File: src/rtl/vcb_pkg.sv
// rtl/vcb_pkg.sv - shared types and constants for the binary-to-BCD converter
package vcb_pkg;

  typedef enum logic {IDLE, SHIFT} state_t;

  localparam int WIDTH_DEF  = 10;
  localparam int DIGITS_DEF = 3;

  function automatic logic [31:0] bcd_all_nines(input int digits);
    logic [31:0] r;
    r = '0;
    for (int i = 0; i < 8; i++)
      if (i < digits) r[4*i +: 4] = 4'h9;
    return r;
  endfunction

  function automatic longint unsigned pow10(input int digits);
    longint unsigned r;
    r = 1;
    for (int i = 0; i < digits; i++) r = r * 10;
    return r;
  endfunction

  localparam logic [4*DIGITS_DEF-1:0] BCD_SAT = (4*DIGITS_DEF)'(bcd_all_nines(DIGITS_DEF));

endpackage

File: src/rtl/vcb_bin2bcd_if.sv
// rtl/vcb_bin2bcd_if.sv - start/busy/done handshake bundle for vcb_bin2bcd
import vcb_pkg::*;

interface vcb_bin2bcd_if #(
  parameter int WIDTH  = WIDTH_DEF,
  parameter int DIGITS = DIGITS_DEF
);
  logic                  start;
  logic [WIDTH-1:0]      bin;
  logic                  busy;
  logic                  done;
  logic [4*DIGITS-1:0]   bcd;
  logic                  ovf;

  modport master (output start, bin, input busy, done, bcd, ovf);
  modport slave  (input start, bin, output busy, done, bcd, ovf);
endinterface

File: src/rtl/vcb_bin2bcd_bcd_digit_adj.sv
// rtl/vcb_bin2bcd_bcd_digit_adj.sv - double-dabble nibble correction (add 3 when >= 5)
module bcd_digit_adj (
  input  logic [3:0] d,
  output logic [3:0] q
);
  // A corrected nibble never exceeds 12, so the 4-bit add cannot carry.
  assign q = (d >= 4'd5) ? d + 4'd3 : d;
endmodule

File: src/rtl/vcb_bin2bcd.sv
// rtl/vcb_bin2bcd.sv - sequential shift-and-add-3 binary-to-BCD converter with saturation
import vcb_pkg::*;

module vcb_bin2bcd #(
  parameter int WIDTH  = WIDTH_DEF,
  parameter int DIGITS = DIGITS_DEF
) (
  input logic          clk,
  input logic          clr_n,
  vcb_bin2bcd_if.slave bus
);
  localparam int BW = 4 * DIGITS;
  localparam int RW = WIDTH + BW;
  localparam int CW = $clog2(WIDTH + 1);
  localparam logic [CW-1:0]     LAST = CW'(WIDTH - 1);
  localparam logic [BW-1:0]     SAT  = BW'(bcd_all_nines(DIGITS));
  localparam longint unsigned   MAXV = pow10(DIGITS) - 1;

  state_t          state;
  logic [RW-1:0]   work;
  logic [CW-1:0]   cnt;
  logic            ovf_pend;
  logic            busy_q, done_q, ovf_q;
  logic [BW-1:0]   bcd_q;
  logic [BW-1:0]   adj;
  logic [RW-1:0]   shifted;

  for (genvar g = 0; g < DIGITS; g++) begin : g_adj
    bcd_digit_adj u_adj (.d(work[WIDTH + 4*g +: 4]), .q(adj[4*g +: 4]));
  end

  // The top corrected bit is always zero for in-range counts, so dropping it is lossless.
  assign shifted = {adj[BW-2:0], work[WIDTH-1:0], 1'b0};

  always_ff @(posedge clk or negedge clr_n) begin
    if (!clr_n) begin
      state    <= IDLE;
      work     <= '0;
      cnt      <= '0;
      ovf_pend <= 1'b0;
      busy_q   <= 1'b0;
      done_q   <= 1'b0;
      ovf_q    <= 1'b0;
      bcd_q    <= '0;
    end else begin
      done_q <= 1'b0;
      case (state)
        IDLE: begin
          if (bus.start) begin
            work     <= {BW'(0), bus.bin};
            cnt      <= '0;
            ovf_pend <= 64'(bus.bin) > MAXV;
            busy_q   <= 1'b1;
            state    <= SHIFT;
          end
        end
        SHIFT: begin
          work <= shifted;
          cnt  <= cnt + 1'b1;
          if (cnt == LAST) begin
            bcd_q  <= ovf_pend ? SAT : shifted[RW-1 -: BW];
            ovf_q  <= ovf_pend;
            done_q <= 1'b1;
            busy_q <= 1'b0;
            state  <= IDLE;
          end
        end
        default: state <= IDLE;
      endcase
    end
  end

  assign bus.busy = busy_q;
  assign bus.done = done_q;
  assign bus.bcd  = bcd_q;
  assign bus.ovf  = ovf_q;

endmodule

File: src/flat_wrapper.sv
// flat-port wrapper written by rule: the top's interface ports become plain ports
module vcb_bin2bcd_flat 
#(
  parameter int WIDTH  = WIDTH_DEF,
  parameter int DIGITS = DIGITS_DEF
)
  (clk, clr_n, bus_start, bus_bin, bus_busy, bus_done, bus_bcd, bus_ovf);
  vcb_bin2bcd_if #(.WIDTH(WIDTH), .DIGITS(DIGITS)) bus_i ();
  input logic clk;
  input logic clr_n;
  input wire logic [$bits(bus_i.start)-1:0] bus_start;
  input wire logic [$bits(bus_i.bin)-1:0] bus_bin;
  output wire logic [$bits(bus_i.busy)-1:0] bus_busy;
  output wire logic [$bits(bus_i.done)-1:0] bus_done;
  output wire logic [$bits(bus_i.bcd)-1:0] bus_bcd;
  output wire logic [$bits(bus_i.ovf)-1:0] bus_ovf;
  assign bus_i.start = bus_start;
  assign bus_i.bin = bus_bin;
  assign bus_busy = bus_i.busy;
  assign bus_done = bus_i.done;
  assign bus_bcd = bus_i.bcd;
  assign bus_ovf = bus_i.ovf;
  vcb_bin2bcd #(.WIDTH(WIDTH), .DIGITS(DIGITS)) u_core (.clk(clk), .clr_n(clr_n), .bus(bus_i));
endmodule
File: config.mk
export PLATFORM = asap7
export DESIGN_NAME = vcb_bin2bcd_flat
export DESIGN_NICKNAME = d
export VERILOG_FILES = /design/src/rtl/vcb_pkg.sv /design/src/rtl/vcb_bin2bcd_if.sv /design/src/rtl/vcb_bin2bcd_bcd_digit_adj.sv /design/src/rtl/vcb_bin2bcd.sv /design/src/flat_wrapper.sv
export SDC_FILE = /design/constraint.sdc
export NUM_CORES = 1
export LEC_CHECK = 0
export BUFFER_PORTS_ARGS = -buffer_cell BUFx2_ASAP7_75t_R
export CAP_MARGIN = 20
export CORE_ASPECT_RATIO = 1.5
export CORE_MARGIN = 1
export CORE_UTILIZATION = 45
export CORNER = TC
export DETAILED_ROUTE_END_ITERATION = 10
export PLACE_DENSITY = 0.66
export SYNTH_ARGS = -nofsm -noshare
export SYNTH_HDL_FRONTEND = slang
export SYNTH_SLANG_ARGS = --single-unit
File: constraint.sdc
# times in ps, capacitances in fF
create_clock -name clk -period 280 [get_ports clk]
set_clock_uncertainty 10 [all_clocks]
set_input_delay 28 -clock clk [delete_from_list [all_inputs] [get_ports clk]]
set_output_delay 28 -clock clk [all_outputs]
set_load 1 [all_outputs]
Word-level counts from Yosys, hierarchy flattened
Index checks and enable logic that the tools add are counted.
{"block": "word_totals", "latchBits": 0, "in_bits": 13, "ram_bits": 0, "romBits": 0, "wordCells": 39, "register_bits": 43, "memories": 0, "output_inout_bits": 15}
{"block": "classes", "n_eq_ne": 3, "div_mod_pow": 0, "mux": 16, "addsub": 4, "shift": 0, "bitwise": 1, "magnitude_cmp": 4, "n_reduce_logical": 3, "multipliers": 0}
{"cell": "one-hot mux 22 bit (2 select lines)", "count": 1}
{"cell": "two-way mux 22 bit", "count": 1}
{"cell": "greater-or-equal comparator 4 x 3 -> 1 bit (second input constant)", "count": 3}
{"cell": "two-way mux 12 bit", "count": 1}
{"cell": "two-way mux 4 bit", "count": 3}
{"cell": "> comparator 10 bit (second input constant)", "count": 1}
{"cell": "adder 4 x 2 -> 4 bit (second input constant)", "count": 2}
{"cell": "one-hot mux 4 bit (2 select lines)", "count": 1}
{"cell": "two-way mux 1 bit", "count": 6}
{"cell": "AND reduction 2 bit", "count": 3}
{"cell": "adder 4 x 1 -> 4 bit (second input constant)", "count": 1}
{"cell": "== test 4 bit (second input constant)", "count": 1}
{"cell": "inequality test 2 bit (second input constant)", "count": 2}
{"cell": "one-hot mux 1 bit (2 select lines)", "count": 2}
{"cell": "adder 3 x 2 -> 3 bit (second input constant)", "count": 1}
{"cell": "two-way mux 3 bit", "count": 1}
{"cell": "inverter 1 bit", "count": 1}

Logic depth before layout (Yosys ltp)
Gate-level depths: netlist of the first run.
{"block": "logic_depth", "depth_word": 3, "mapped_depth": 5, "ltp_nobuf": 5}

By module
A second synthesis of the first run with hierarchy kept.
{"block": "hier_totals", "hier_cells": 233, "area_unflattened_um2": 33.228}
{"mod": "vcb_bin2bcd", "n_inst": 1, "cells_per_inst": 194, "seq_area_each_um2": 16.300, "area_per_inst_um2": 29.379}
{"mod": "bcd_digit_adj", "n_inst": 3, "cells_per_inst": 13, "seq_area_each_um2": 0.000, "area_per_inst_um2": 1.283}

Least setup slack after synthesis of the first run
No wires, ideal clock.
{"block": "synth_path", "path_kind": "register -> register", "startpoint": "register u_core.cnt[1]", "endpoint": "register u_core.bcd_q[10] (netlist: u_core.bus.bcd[10])", "t_arrival_ps": 211.5, "required_ps": 251.1, "path_slack_ps": 39.6, "n_path_buf": 0, "setup_ps": 18.9, "synth_period_minus_slack_ps": 240.4, "stages_incl_launch_ff": 6, "cell_sequence": "DFFASRHQNx1 -> INVx2 -> OR5x2 -> INVx4 -> AND2x4 -> AO22x2"}
{"block": "synth_via", "elab_chain_len": 2}
{"element": "start, declared", "line": "vcb_bin2bcd.sv:21", "rtl": "logic [CW-1:0] cnt;"}
{"element": "start signal, assigned", "line": "vcb_bin2bcd.sv:59", "rtl": "cnt <= cnt + 1'b1;"}
{"element": "== test 4 bit", "line": "vcb_bin2bcd.sv:60", "rtl": "if (cnt == LAST) begin"}
{"element": "AND reduction 2 bit (no line)"}
{"element": "end signal, assigned", "line": "vcb_bin2bcd.sv:61", "rtl": "bcd_q <= ovf_pend ? SAT : shifted[RW-1 -: BW];"}
{"element": "end, declared", "line": "vcb_bin2bcd.sv:24", "rtl": "logic [BW-1:0] bcd_q;"}
No other way between the ends.
A chain may end at the register's enable or synchronous reset.

Worst setup path in the final report of the first run
{"block": "layout_path", "startpoint": "register u_core.cnt[1]", "endpoint": "register u_core.bcd_q[6] (netlist: u_core.bus.bcd[6])"}
The elaborated chain is that of the path after synthesis.

==> impl_metrics.csv, run 1 <==
group,metric,value,unit
grt,grt_pass1_wl,926,um
clocking,cts-hold-fix-buffers,5,
setup_path,timing_worst_setup_path_type,"register to register",
setup_path,worstPathCellList,"INVx2, OR5x2, INVx4, AND2x4, AO22x2",
yosys,yosysSeqAreaShare,0.512,
drt,dr.pass1.iters,2,
timing,report.final.hold_viol_count,0,
drt,drt_iter0_drc,33,
clocking,h-tree-depth,2,
setup_path,worstPathRequired,310,ps
floorplanning,ioPinCount,28,
drt,ant_nets,0,
drt,vias,2155,
placement,io_buffer_count,27,
yosys,synth-main-ff-cell,"DFFASRHQNx1",
layout,drive_gt1_frac,0.315,
floorplanning,rows,37,
yosys,synth_cell_types,26,
min_path,hold_path_class,"primary input to register",
grt,grt-busiest-layer,"M3",
yosys,yosysTopAreaCell,"DFFASRHQNx1",
layout,fin_nets,301,
floorplanning,die_h,12.3,um
drt,routed_wl,556,um
grt,grt_pass1_vias,2031,
clocking,root_buffer,"BUFx2",
clocking,cts_setup_buffers,0,
drt,routedWlPerCell,1.53,um
layout,design_area,38.9,um^2
setup_path,critPathArrivalTime,280,ps
floorplanning,die_w,8.87,um
grt,grt_max_degree,44,
setup_path,crit_fanout,9,
drt,routed_via_density,5.94,
clocking,cts_buffers,5,
status,status,"complete, no violations",
setup_path,cpPeakStageDelay,75,ps
floorplanning,initial_core_util,0.468,
yosys,synth_top_area_frac,0.512,
layout,num_antenna_cells,0,
grt,overflow,0,
setup_path,critPathLaunchType,"register",
timing,finalCritPeriodShare,0.894,
yosys,ys_ff_latch,43,
timing,tightest_slew,188,ps
placement,pre_cts_ws,37.0,ps
clocking,cts.clk_slew.worst_paths,38,ps
floorplanning,die_area,109,um^2
grt,grt_util_m3,0.150,
grt,grt_util_all_layers,0.0671,
clocking,cts_resized,0,
yosys,synthTopCellsByArea,"DFFASRHQNx1, OA211x2, NAND2x1",
job,cap_violations,0,
timing,setup_ws,29.7,ps
yosys,yosys-top-cells-count,"DFFASRHQNx1, INVx1, NAND2x1",
clocking,cts_tree,"done",
placement,gp_congestion,0.507,
yosys,postSynthAreaPerCell,0.152,um^2
placement,placed_cell_area,37.4,um^2
grt,m4_usage,0.0199,
layout,nFillCells,393,
pwr,power_density,22800,nW/um^2
setup_path,cp-end-kind,"register",
floorplanning,fp.coreArea,68.0,um^2
yosys,synth_most_common_cell,"DFFASRHQNx1",
setup_path,critPathSlowestCell,"DFFASRHQNx1",
yosys,synth_warnings,1,
yosys,syn_inst,209,
layout,layout.area.seq,16.3,um^2
drt,drc,0,
timing,slew_violations,0,
placement,dpl.hpwl,410,um
timing,tns,0,ps
timing,maxSlewHeadroom,0.411,
clocking,clockBufferDepth,2,
clocking,cts_sinks,43,
timing,fmax,4000,MHz
timing,rsz0062_at_grt,"false",
grt,grtUsagem2,0.128,
layout,area_delta_synth_final,22.1,%
clocking,clk_latency,54,ps
yosys,synthesis.area,31.8,um^2
timing,finalSetupViolations,0,
layout,multi_input_area,13.2,um^2
pwr,ir_drop,4.04,mV
layout,final_util,0.572,
yosys,async_flop_share,1.00,
pwr,p_leak,0.0244,uW
timing,min_period,250,ps
==> per-layer routing <==
metal | wire, um | vias to the layer above
M7 | 0 | -
M6 | 0 | 0
M5 | 22 | 0
M4 | 36 | 20
M3 | 303 | 85
M2 | 193 | 1228
M1 | - | 822
==> cell usage in the layout (no fill, tap or decap), drive strengths merged <==
cell type / synthesis / layout
OR5: 1 / 1
OAI21: 12 / 12
AOI22: 5 / 5
INV: 27 / 27
XOR2: 1 / 1
OA211: 15 / 15
AND4: 2 / 2
OR3: 6 / 6
AO21: 17 / 17
OA21: 7 / 7
AO22: 6 / 6
AND2: 4 / 4
NAND2: 19 / 19
AOI21: 11 / 11
AO32: 1 / 1
XNOR2: 3 / 3
DFFASRHQN: 43 / 43
NOR2: 6 / 6
AND3: 7 / 7
TIEHI: 1 / 43
NAND3: 1 / 1
BUF: 14 / 52
==> through the flow <==
step                      std cells  hold slack [ps]  power (uW)
after floorplan                 251            -3.16         713
after global placement          345             46.1         794
after detailed placement        345             45.4         797
after CTS                       358           0.0954         890
after global routing            363             2.80         922
final                           363             6.81         886
==> logic make-up after synthesis <==
family | Yosys count | share of synthesized area
compound gates | 74 | 0.262
xor+xnor | 4 | 0.0201
buf+inv | 41 | 0.0714
flops | 43 | 0.512
other cells | 1 | 0.00137
simple gates | 46 | 0.133
==> sequential cells by signal, summed over array words and instances, names as in the netlist <==
register         count
u_core.work         22
u_core.bus.busy      1
u_core.bus.bcd      12
u_core.bus.ovf       1
u_core.bus.done      1
u_core.ovf_pend      1
u_core.state         1
u_core.cnt           4
==> where the power goes <==
group,internal [uW],switching (uW)
Sequential,293,79.8
Clock,40.1,56.5
Combinational,216,201
==> worst paths after layout <==
kind | slack (ps) | cells after the start | start | endpoint
hold / removal | 7 | 3 | bus_bin[4] | u_core.work[4]$_DFFE_PN0P_
setup reg to reg | 30 | 5 | u_core.cnt[1]$_DFFE_PN0P_ | u_core.bus.bcd[6]$_DFFE_PN0P_
setup / recovery | 30 | 5 | u_core.cnt[1]$_DFFE_PN0P_ | u_core.bus.bcd[6]$_DFFE_PN0P_
hold reg to reg | 39 | 1 | u_core.work[2]$_DFFE_PN0P_ | u_core.work[3]$_DFFE_PN0P_
min in group asynchronous | 9 | 2 | clr_n | u_core.work[6]$_DFFE_PN0P_
max in group asynchronous | 211 | 2 | clr_n | u_core.work[16]$_DFFE_PN0P_
==> worst max-delay path: cells and delay by family (launching register included) <==
family | cells | cell delay (ps)
AOI/OAI and AO/OA | 1 | 25
buffers and inverters | 2 | 32
DFF | 1 | 75
and+or+nand+nor | 2 | 92
==> layout make-up <==
cell class              instances  area share
flip-flops and latches         43       0.419
inverters                      27      0.0319
multi-input cells             124       0.340
tie cells                      43      0.0484
repair buffers                 44      0.0866
well taps                      74      0.0555
clock buffers                   8      0.0184
No activity file was read; power rests on OpenSTA's default activity.
==> run 2, diff against run 1 <==
--- a/config.mk
+++ b/config.mk
@@ -15,4 +15,6 @@
 export PLACE_DENSITY = 0.66
 export SYNTH_ARGS = -nofsm -noshare
 export SYNTH_HDL_FRONTEND = slang
+export SYNTH_HIERARCHICAL = 1
+export SYNTH_MINIMUM_KEEP_SIZE = 0
 export SYNTH_SLANG_ARGS = --single-unit
==> impl_metrics.csv, run 2 <==
group,metric,value,unit
status,status,"complete, no violations",
pwr,p_int,568,uW
timing,tightest_slew,190,ps
pwr,p_sw,362,uW
drt,routed_via_density,5.96,
setup_path,critPathArrivalTime,287,ps
timing,maxSlewHeadroom,0.405,
setup_path,critPathLaunchType,"register",
layout,largest_reg_flops,22,
drt,drc,0,
grt,grt_max_degree,44,
drt,vias,2338,
timing,min_period,254,ps
timing,rsz0062_at_grt,"false",
grt,overflow,0,
pwr,p_clk_frac,0.092,
clocking,clk_latency,57,ps
pwr,p_leak,0.0255,uW
placement,placed_cell_area,38.7,um^2
layout,final_common_cell,"BUFx2",
yosys,synth_warnings,36,
job,cap_violations,0,
setup_path,crit_fanout,6,
layout,nFillCells,420,
setup_path,regToRegSetupSlack,26,ps
placement,dp_cells,372,
setup_path,cp-end-kind,"register",
layout,final_cell_mix,"BUFx2, DFFASRHQNx1, TIEHIx1",
setup_path,rr_endpoint,"u_core/bus.bcd[10]$_DFFE_PN0P_",
timing,fmax,3940,MHz
setup_path,r2r_start,"u_core/work[18]$_DFFE_PN0P_",
clocking,root_buffer,"BUFx2",
clocking,cts_tree,"done",
clocking,clockBufferDepth,2,
layout,area_delta_synth_final,21.7,%
floorplanning,die_w,8.99,um
clocking,h-tree-depth,2,
pwr,ir_drop,4.81,mV
floorplanning,ioPinCount,28,
grt,grt_pass1_wl,992,um
drt,drt_iter0_drc,62,
clocking,cts_setup_buffers,0,
layout,num_antenna_cells,0,
timing,tns,0,ps
clocking,cts-hold-fix-buffers,12,
pwr,swShare,0.390,
clocking,cts_resized,0,
layout,final_cells,392,
floorplanning,fp.coreArea,70.9,um^2
grt,grt_util_all_layers,0.0709,
floorplanning,die_h,12.5,um
floorplanning,initial_core_util,0.465,
floorplanning,rows,38,
setup_path,worstPathRequired,313,ps
pwr,power_density,23200,nW/um^2
setup_path,cp-startpoint,"u_core/work[18]$_DFFE_PN0P_",
layout,design_area,40.1,um^2
placement,dpl.hpwl,426,um
pwr,combPwrFrac,0.540,
grt,grt_pass1_vias,2234,
timing,slew_violations,0,
layout,multi_input_area,14.0,um^2
clocking,cts.clk_slew.worst_paths,42,ps
drt,dr.pass1.iters,2,
clocking,cts_buffers,5,
yosys,synthesis.area,33.0,um^2
setup_path,reg2reg_depth,7,
timing,whs,7.85,ps
drt,ant_nets,0,
layout,layout.area.seq,16.3,um^2
yosys,syn_inst,231,
timing,finalSetupViolations,0,
layout,regMostFlops,"u_core/work",
setup_path,timing_worst_setup_path_type,"register to register",
timing,report.final.hold_viol_count,0,
pwr,p_seq_frac,0.368,
placement,io_buffer_count,27,
placement,gp_congestion,0.515,
min_path,hold_path_class,"primary input to asynchronous set/reset pin",
layout,fin_nets,328,
layout,drive_gt1_frac,0.342,
floorplanning,die_area,112,um^2
drt,routed_wl,600,um
yosys,postSynthAreaPerCell,0.143,um^2
clocking,cts_sinks,43,
timing,finalCritPeriodShare,0.906,
drt,routedWlPerCell,1.53,um
run 2: cell types whose count changed in the layout (fill, tap and decap cells not counted), sizes merged, moves of 2 or more:
cell	change
AND3	+6
INV	+14
OAI21	-6
AO21	+3
NAND2	-7
NOR2	+4
AOI22	-5
OA21	+10
AND2	+2
AO22	-6
OR4	+6
OR3	+5
AOI21	+3
run 2: power groups by stage:
| stage | logic (uW) | registers, uW | clock network [uW] |
|---|---|---|---|
| floorplan | 418 | 345 | 0 |
| global placement | 497 | 348 | 0 |
| detailed placement | 501 | 349 | 0 |
| CTS | 505 | 342 | 87.8 |
| global route | 528 | 347 | 93.4 |
| finish | 502 | 342 | 86.0 |
run 2: worst max-delay path, stage by stage, from the launching register on:
cell and delay (ps):
DFFASRHQNx1 63, INVx1 30, INVx1 20, OA211x2 42, NOR2x1 14, AND2x2 22, OR3x1 16, OA21x2 21
run 2: how the worst max path moves through the flow:
stage / to / slack (ps)
floorplan: u_core/bus.bcd[6]$_DFFE_PN0P_ / 46
global route: u_core/bus.bcd[10]$_DFFE_PN0P_ / 19
CTS: u_core/bus.bcd[10]$_DFFE_PN0P_ / 27
detailed placement: u_core/bus.bcd[6]$_DFFE_PN0P_ / 33
finish: u_core/bus.bcd[10]$_DFFE_PN0P_ / 26
global placement: u_core/bus.bcd[6]$_DFFE_PN0P_ / 34
run 2: cell type report:
class,instances,share of cell area
clock buffer,5,0.00908
clock inverter,3,0.00581
inverter,38,0.0425
multi-input combinational,138,0.348
sequential,43,0.406
tap,76,0.0552
tie,43,0.0469
timing repair buffer,46,0.0861
run 2: stage by stage:
step	setup slack (ps)	utilization	total power (uW)
floorplan	45.6	-	763
global placement	33.8	0.545	845
detailed placement	32.5	0.545	850
CTS	27.0	0.566	934
global route	18.8	0.566	969
finish	26.3	0.566	930
run 2: layer usage:
| metal | global-route usage | wire (um) | vias to the layer above |
|---|---|---|---|
| M5 | 0.0278 | 21 | 0 |
| M2 | 0.134 | 204 | 1359 |
| M4 | 0.0241 | 32 | 18 |
| M3 | 0.158 | 342 | 62 |
| M1 | - | - | 899 |
| M7 | 0 | 0 | - |
| M6 | 0 | 0 | 0 |
==> run 3, diff against run 2 <==
--- a/config.mk
+++ b/config.mk
@@ -5,14 +5,14 @@
 export SDC_FILE = /design/constraint.sdc
 export NUM_CORES = 1
 export LEC_CHECK = 0
-export BUFFER_PORTS_ARGS = -buffer_cell BUFx2_ASAP7_75t_R
 export CAP_MARGIN = 20
 export CORE_ASPECT_RATIO = 1.5
 export CORE_MARGIN = 1
 export CORE_UTILIZATION = 45
 export CORNER = TC
 export DETAILED_ROUTE_END_ITERATION = 10
-export PLACE_DENSITY = 0.66
+export DONT_BUFFER_PORTS = 1
+export REMOVE_ABC_BUFFERS = 1
 export SYNTH_ARGS = -nofsm -noshare
 export SYNTH_HDL_FRONTEND = slang
 export SYNTH_HIERARCHICAL = 1
==> impl_metrics.csv, run 3 (synthesized netlist as in run 2, its figures left out) <==
group,metric,value,unit
clocking,cts_sinks,43,
pwr,ir_drop,4.12,mV
setup_path,crit_fanout,6,
drt,drt_iter0_drc,61,
drt,ant_nets,0,
job,cap_violations,0,
drt,dr.pass1.iters,2,
timing,tightest_slew,186,ps
min_path,hold_path_class,"primary input to register",
drt,routed_via_density,5.92,
layout,design_area,39.2,um^2
clocking,root_buffer,"BUFx2",
clocking,cts_setup_buffers,0,
drt,vias,2232,
layout,nFillCells,411,
status,status,"complete, no violations",
floorplanning,die_h,12.5,um
placement,io_buffer_count,0,
clocking,clockBufferDepth,2,
clocking,cts.clk_slew.worst_paths,39,ps
placement,dpl.hpwl,399,um
layout,regMostFlops,"u_core/work",
grt,grt_pass1_vias,2172,
floorplanning,fp.coreArea,70.9,um^2
layout,drive_gt1_frac,0.309,
floorplanning,die_w,8.99,um
drt,drc,0,
setup_path,worstPathRequired,308,ps
timing,rsz0062_at_grt,"false",
clocking,clk_latency,54,ps
floorplanning,die_area,112,um^2
clocking,h-tree-depth,2,
layout,num_antenna_cells,0,
floorplanning,rows,38,
drt,routed_wl,590,um
layout,fin_nets,314,
timing,maxSlewHeadroom,0.420,
setup_path,timing_worst_setup_path_type,"register to register",
setup_path,critPathLaunchType,"register",
clocking,cts_tree,"done",
timing,fmax,3960,MHz
drt,routedWlPerCell,1.56,um
grt,overflow,0,
grt,grt_max_degree,44,
setup_path,cp-end-kind,"register",
clocking,cts_resized,0,
floorplanning,ioPinCount,28,
timing,slew_violations,0,
layout,largest_reg_flops,22,
min_path,hold_depth,4,
timing,min_period,252,ps
pwr,p_leak,0.0250,uW
setup_path,reg2reg_depth,7,
pwr,power_density,23200,nW/um^2
floorplanning,initial_core_util,0.465,
timing,finalCritPeriodShare,0.901,
layout,final_cell_mix,"DFFASRHQNx1, TIEHIx1, INVx1",
grt,grt_util_all_layers,0.0700,
timing,finalSetupViolations,0,
layout,multi_input_area,14.0,um^2
grt,grt_pass1_wl,983,um
setup_path,critPathArrivalTime,280,ps
clocking,cts_buffers,5,
timing,whs,4.45,ps
layout,area_delta_synth_final,19.0,%
placement,placed_cell_area,36.6,um^2
placement,gp_congestion,0.532,
timing,report.final.hold_viol_count,0,
layout,layout.area.seq,16.3,um^2
## run 3: cell count changes in the layout (fill, tap and decap cells not counted), sizes merged
| cell | before | now |
|---|---|---|
| INV | 41 | 38 |
| BUF | 51 | 39 |
## run 3: path summary, 6_finish.rpt
path,slack [ps],from,end
hold / removal,4,bus_bin[9],u_core/ovf_pend$_DFFE_PN0P_
min in group asynchronous,9,clr_n,u_core/work[7]$_DFFE_PN0P_
setup / recovery,28,u_core/work[10]$_DFFE_PN0P_,u_core/bus.bcd[2]$_DFFE_PN0P_
hold reg to reg,42,u_core/work[3]$_DFFE_PN0P_,u_core/work[4]$_DFFE_PN0P_
setup reg to reg,28,u_core/work[10]$_DFFE_PN0P_,u_core/bus.bcd[2]$_DFFE_PN0P_
max in group asynchronous,210,clr_n,u_core/work[21]$_DFFE_PN0P_
## run 3: metrics by stage
| step | setup TNS [ps] | util | power (uW) | cells | setup slack (ps) |
|---|---|---|---|---|---|
| 6_report | 0 | 0.553 | 909 | 377 | 27.6 |
| 3_3_place_gp | 0 | 0.516 | 802 | 344 | 38.1 |
| 4_1_cts | 0 | 0.552 | 916 | 376 | 27.8 |
| 3_5_place_dp | 0 | 0.516 | 806 | 344 | 36.7 |
| 5_1_grt | 0 | 0.553 | 950 | 377 | 19.5 |
| 2_1_floorplan | -1170 | - | 744 | 262 | -70.6 |
## run 3: layout make-up
class | instances | share of cell area
repair buffers | 32 | 0.0617
well taps | 76 | 0.0565
clock buffers | 7 | 0.0190
tie cells | 43 | 0.0479
flip-flops and latches | 43 | 0.415
inverters | 38 | 0.0435
multi-input cells | 138 | 0.356
## run 3: repair_timing
action | 4_1_cts | 5_1_grt
endpoints found under the hold margin | 57 | 1
setup endpoints to repair | 0 | 0
hold buffers | 25 | 1
## run 3: per-layer routing
layer  track usage  vias up  wire [um]
M7               0        -          0
M5          0.0243        0         17
M3           0.153       88        317
M4          0.0260       13         50
M6               0        0          0
M1               -      870          -
M2           0.138     1261        205
## run 3: power breakdown
group | total [uW] | switching [uW] | leakage (uW) | internal (uW)
sequential | 341 | 40.9 | 0.00744 | 300
combinational | 468 | 247 | 0.0166 | 221
clock | 101 | 55.7 | 0.000887 | 45.1
## run 3: worst max-delay path, stage by stage, from the launching register on
cell         delay, ps
DFFASRHQNx1         62
INVx1               30
INVx1               20
OA211x2             42
NOR2x1              14
AND2x2              21
OR3x1               16
OA21x2              21
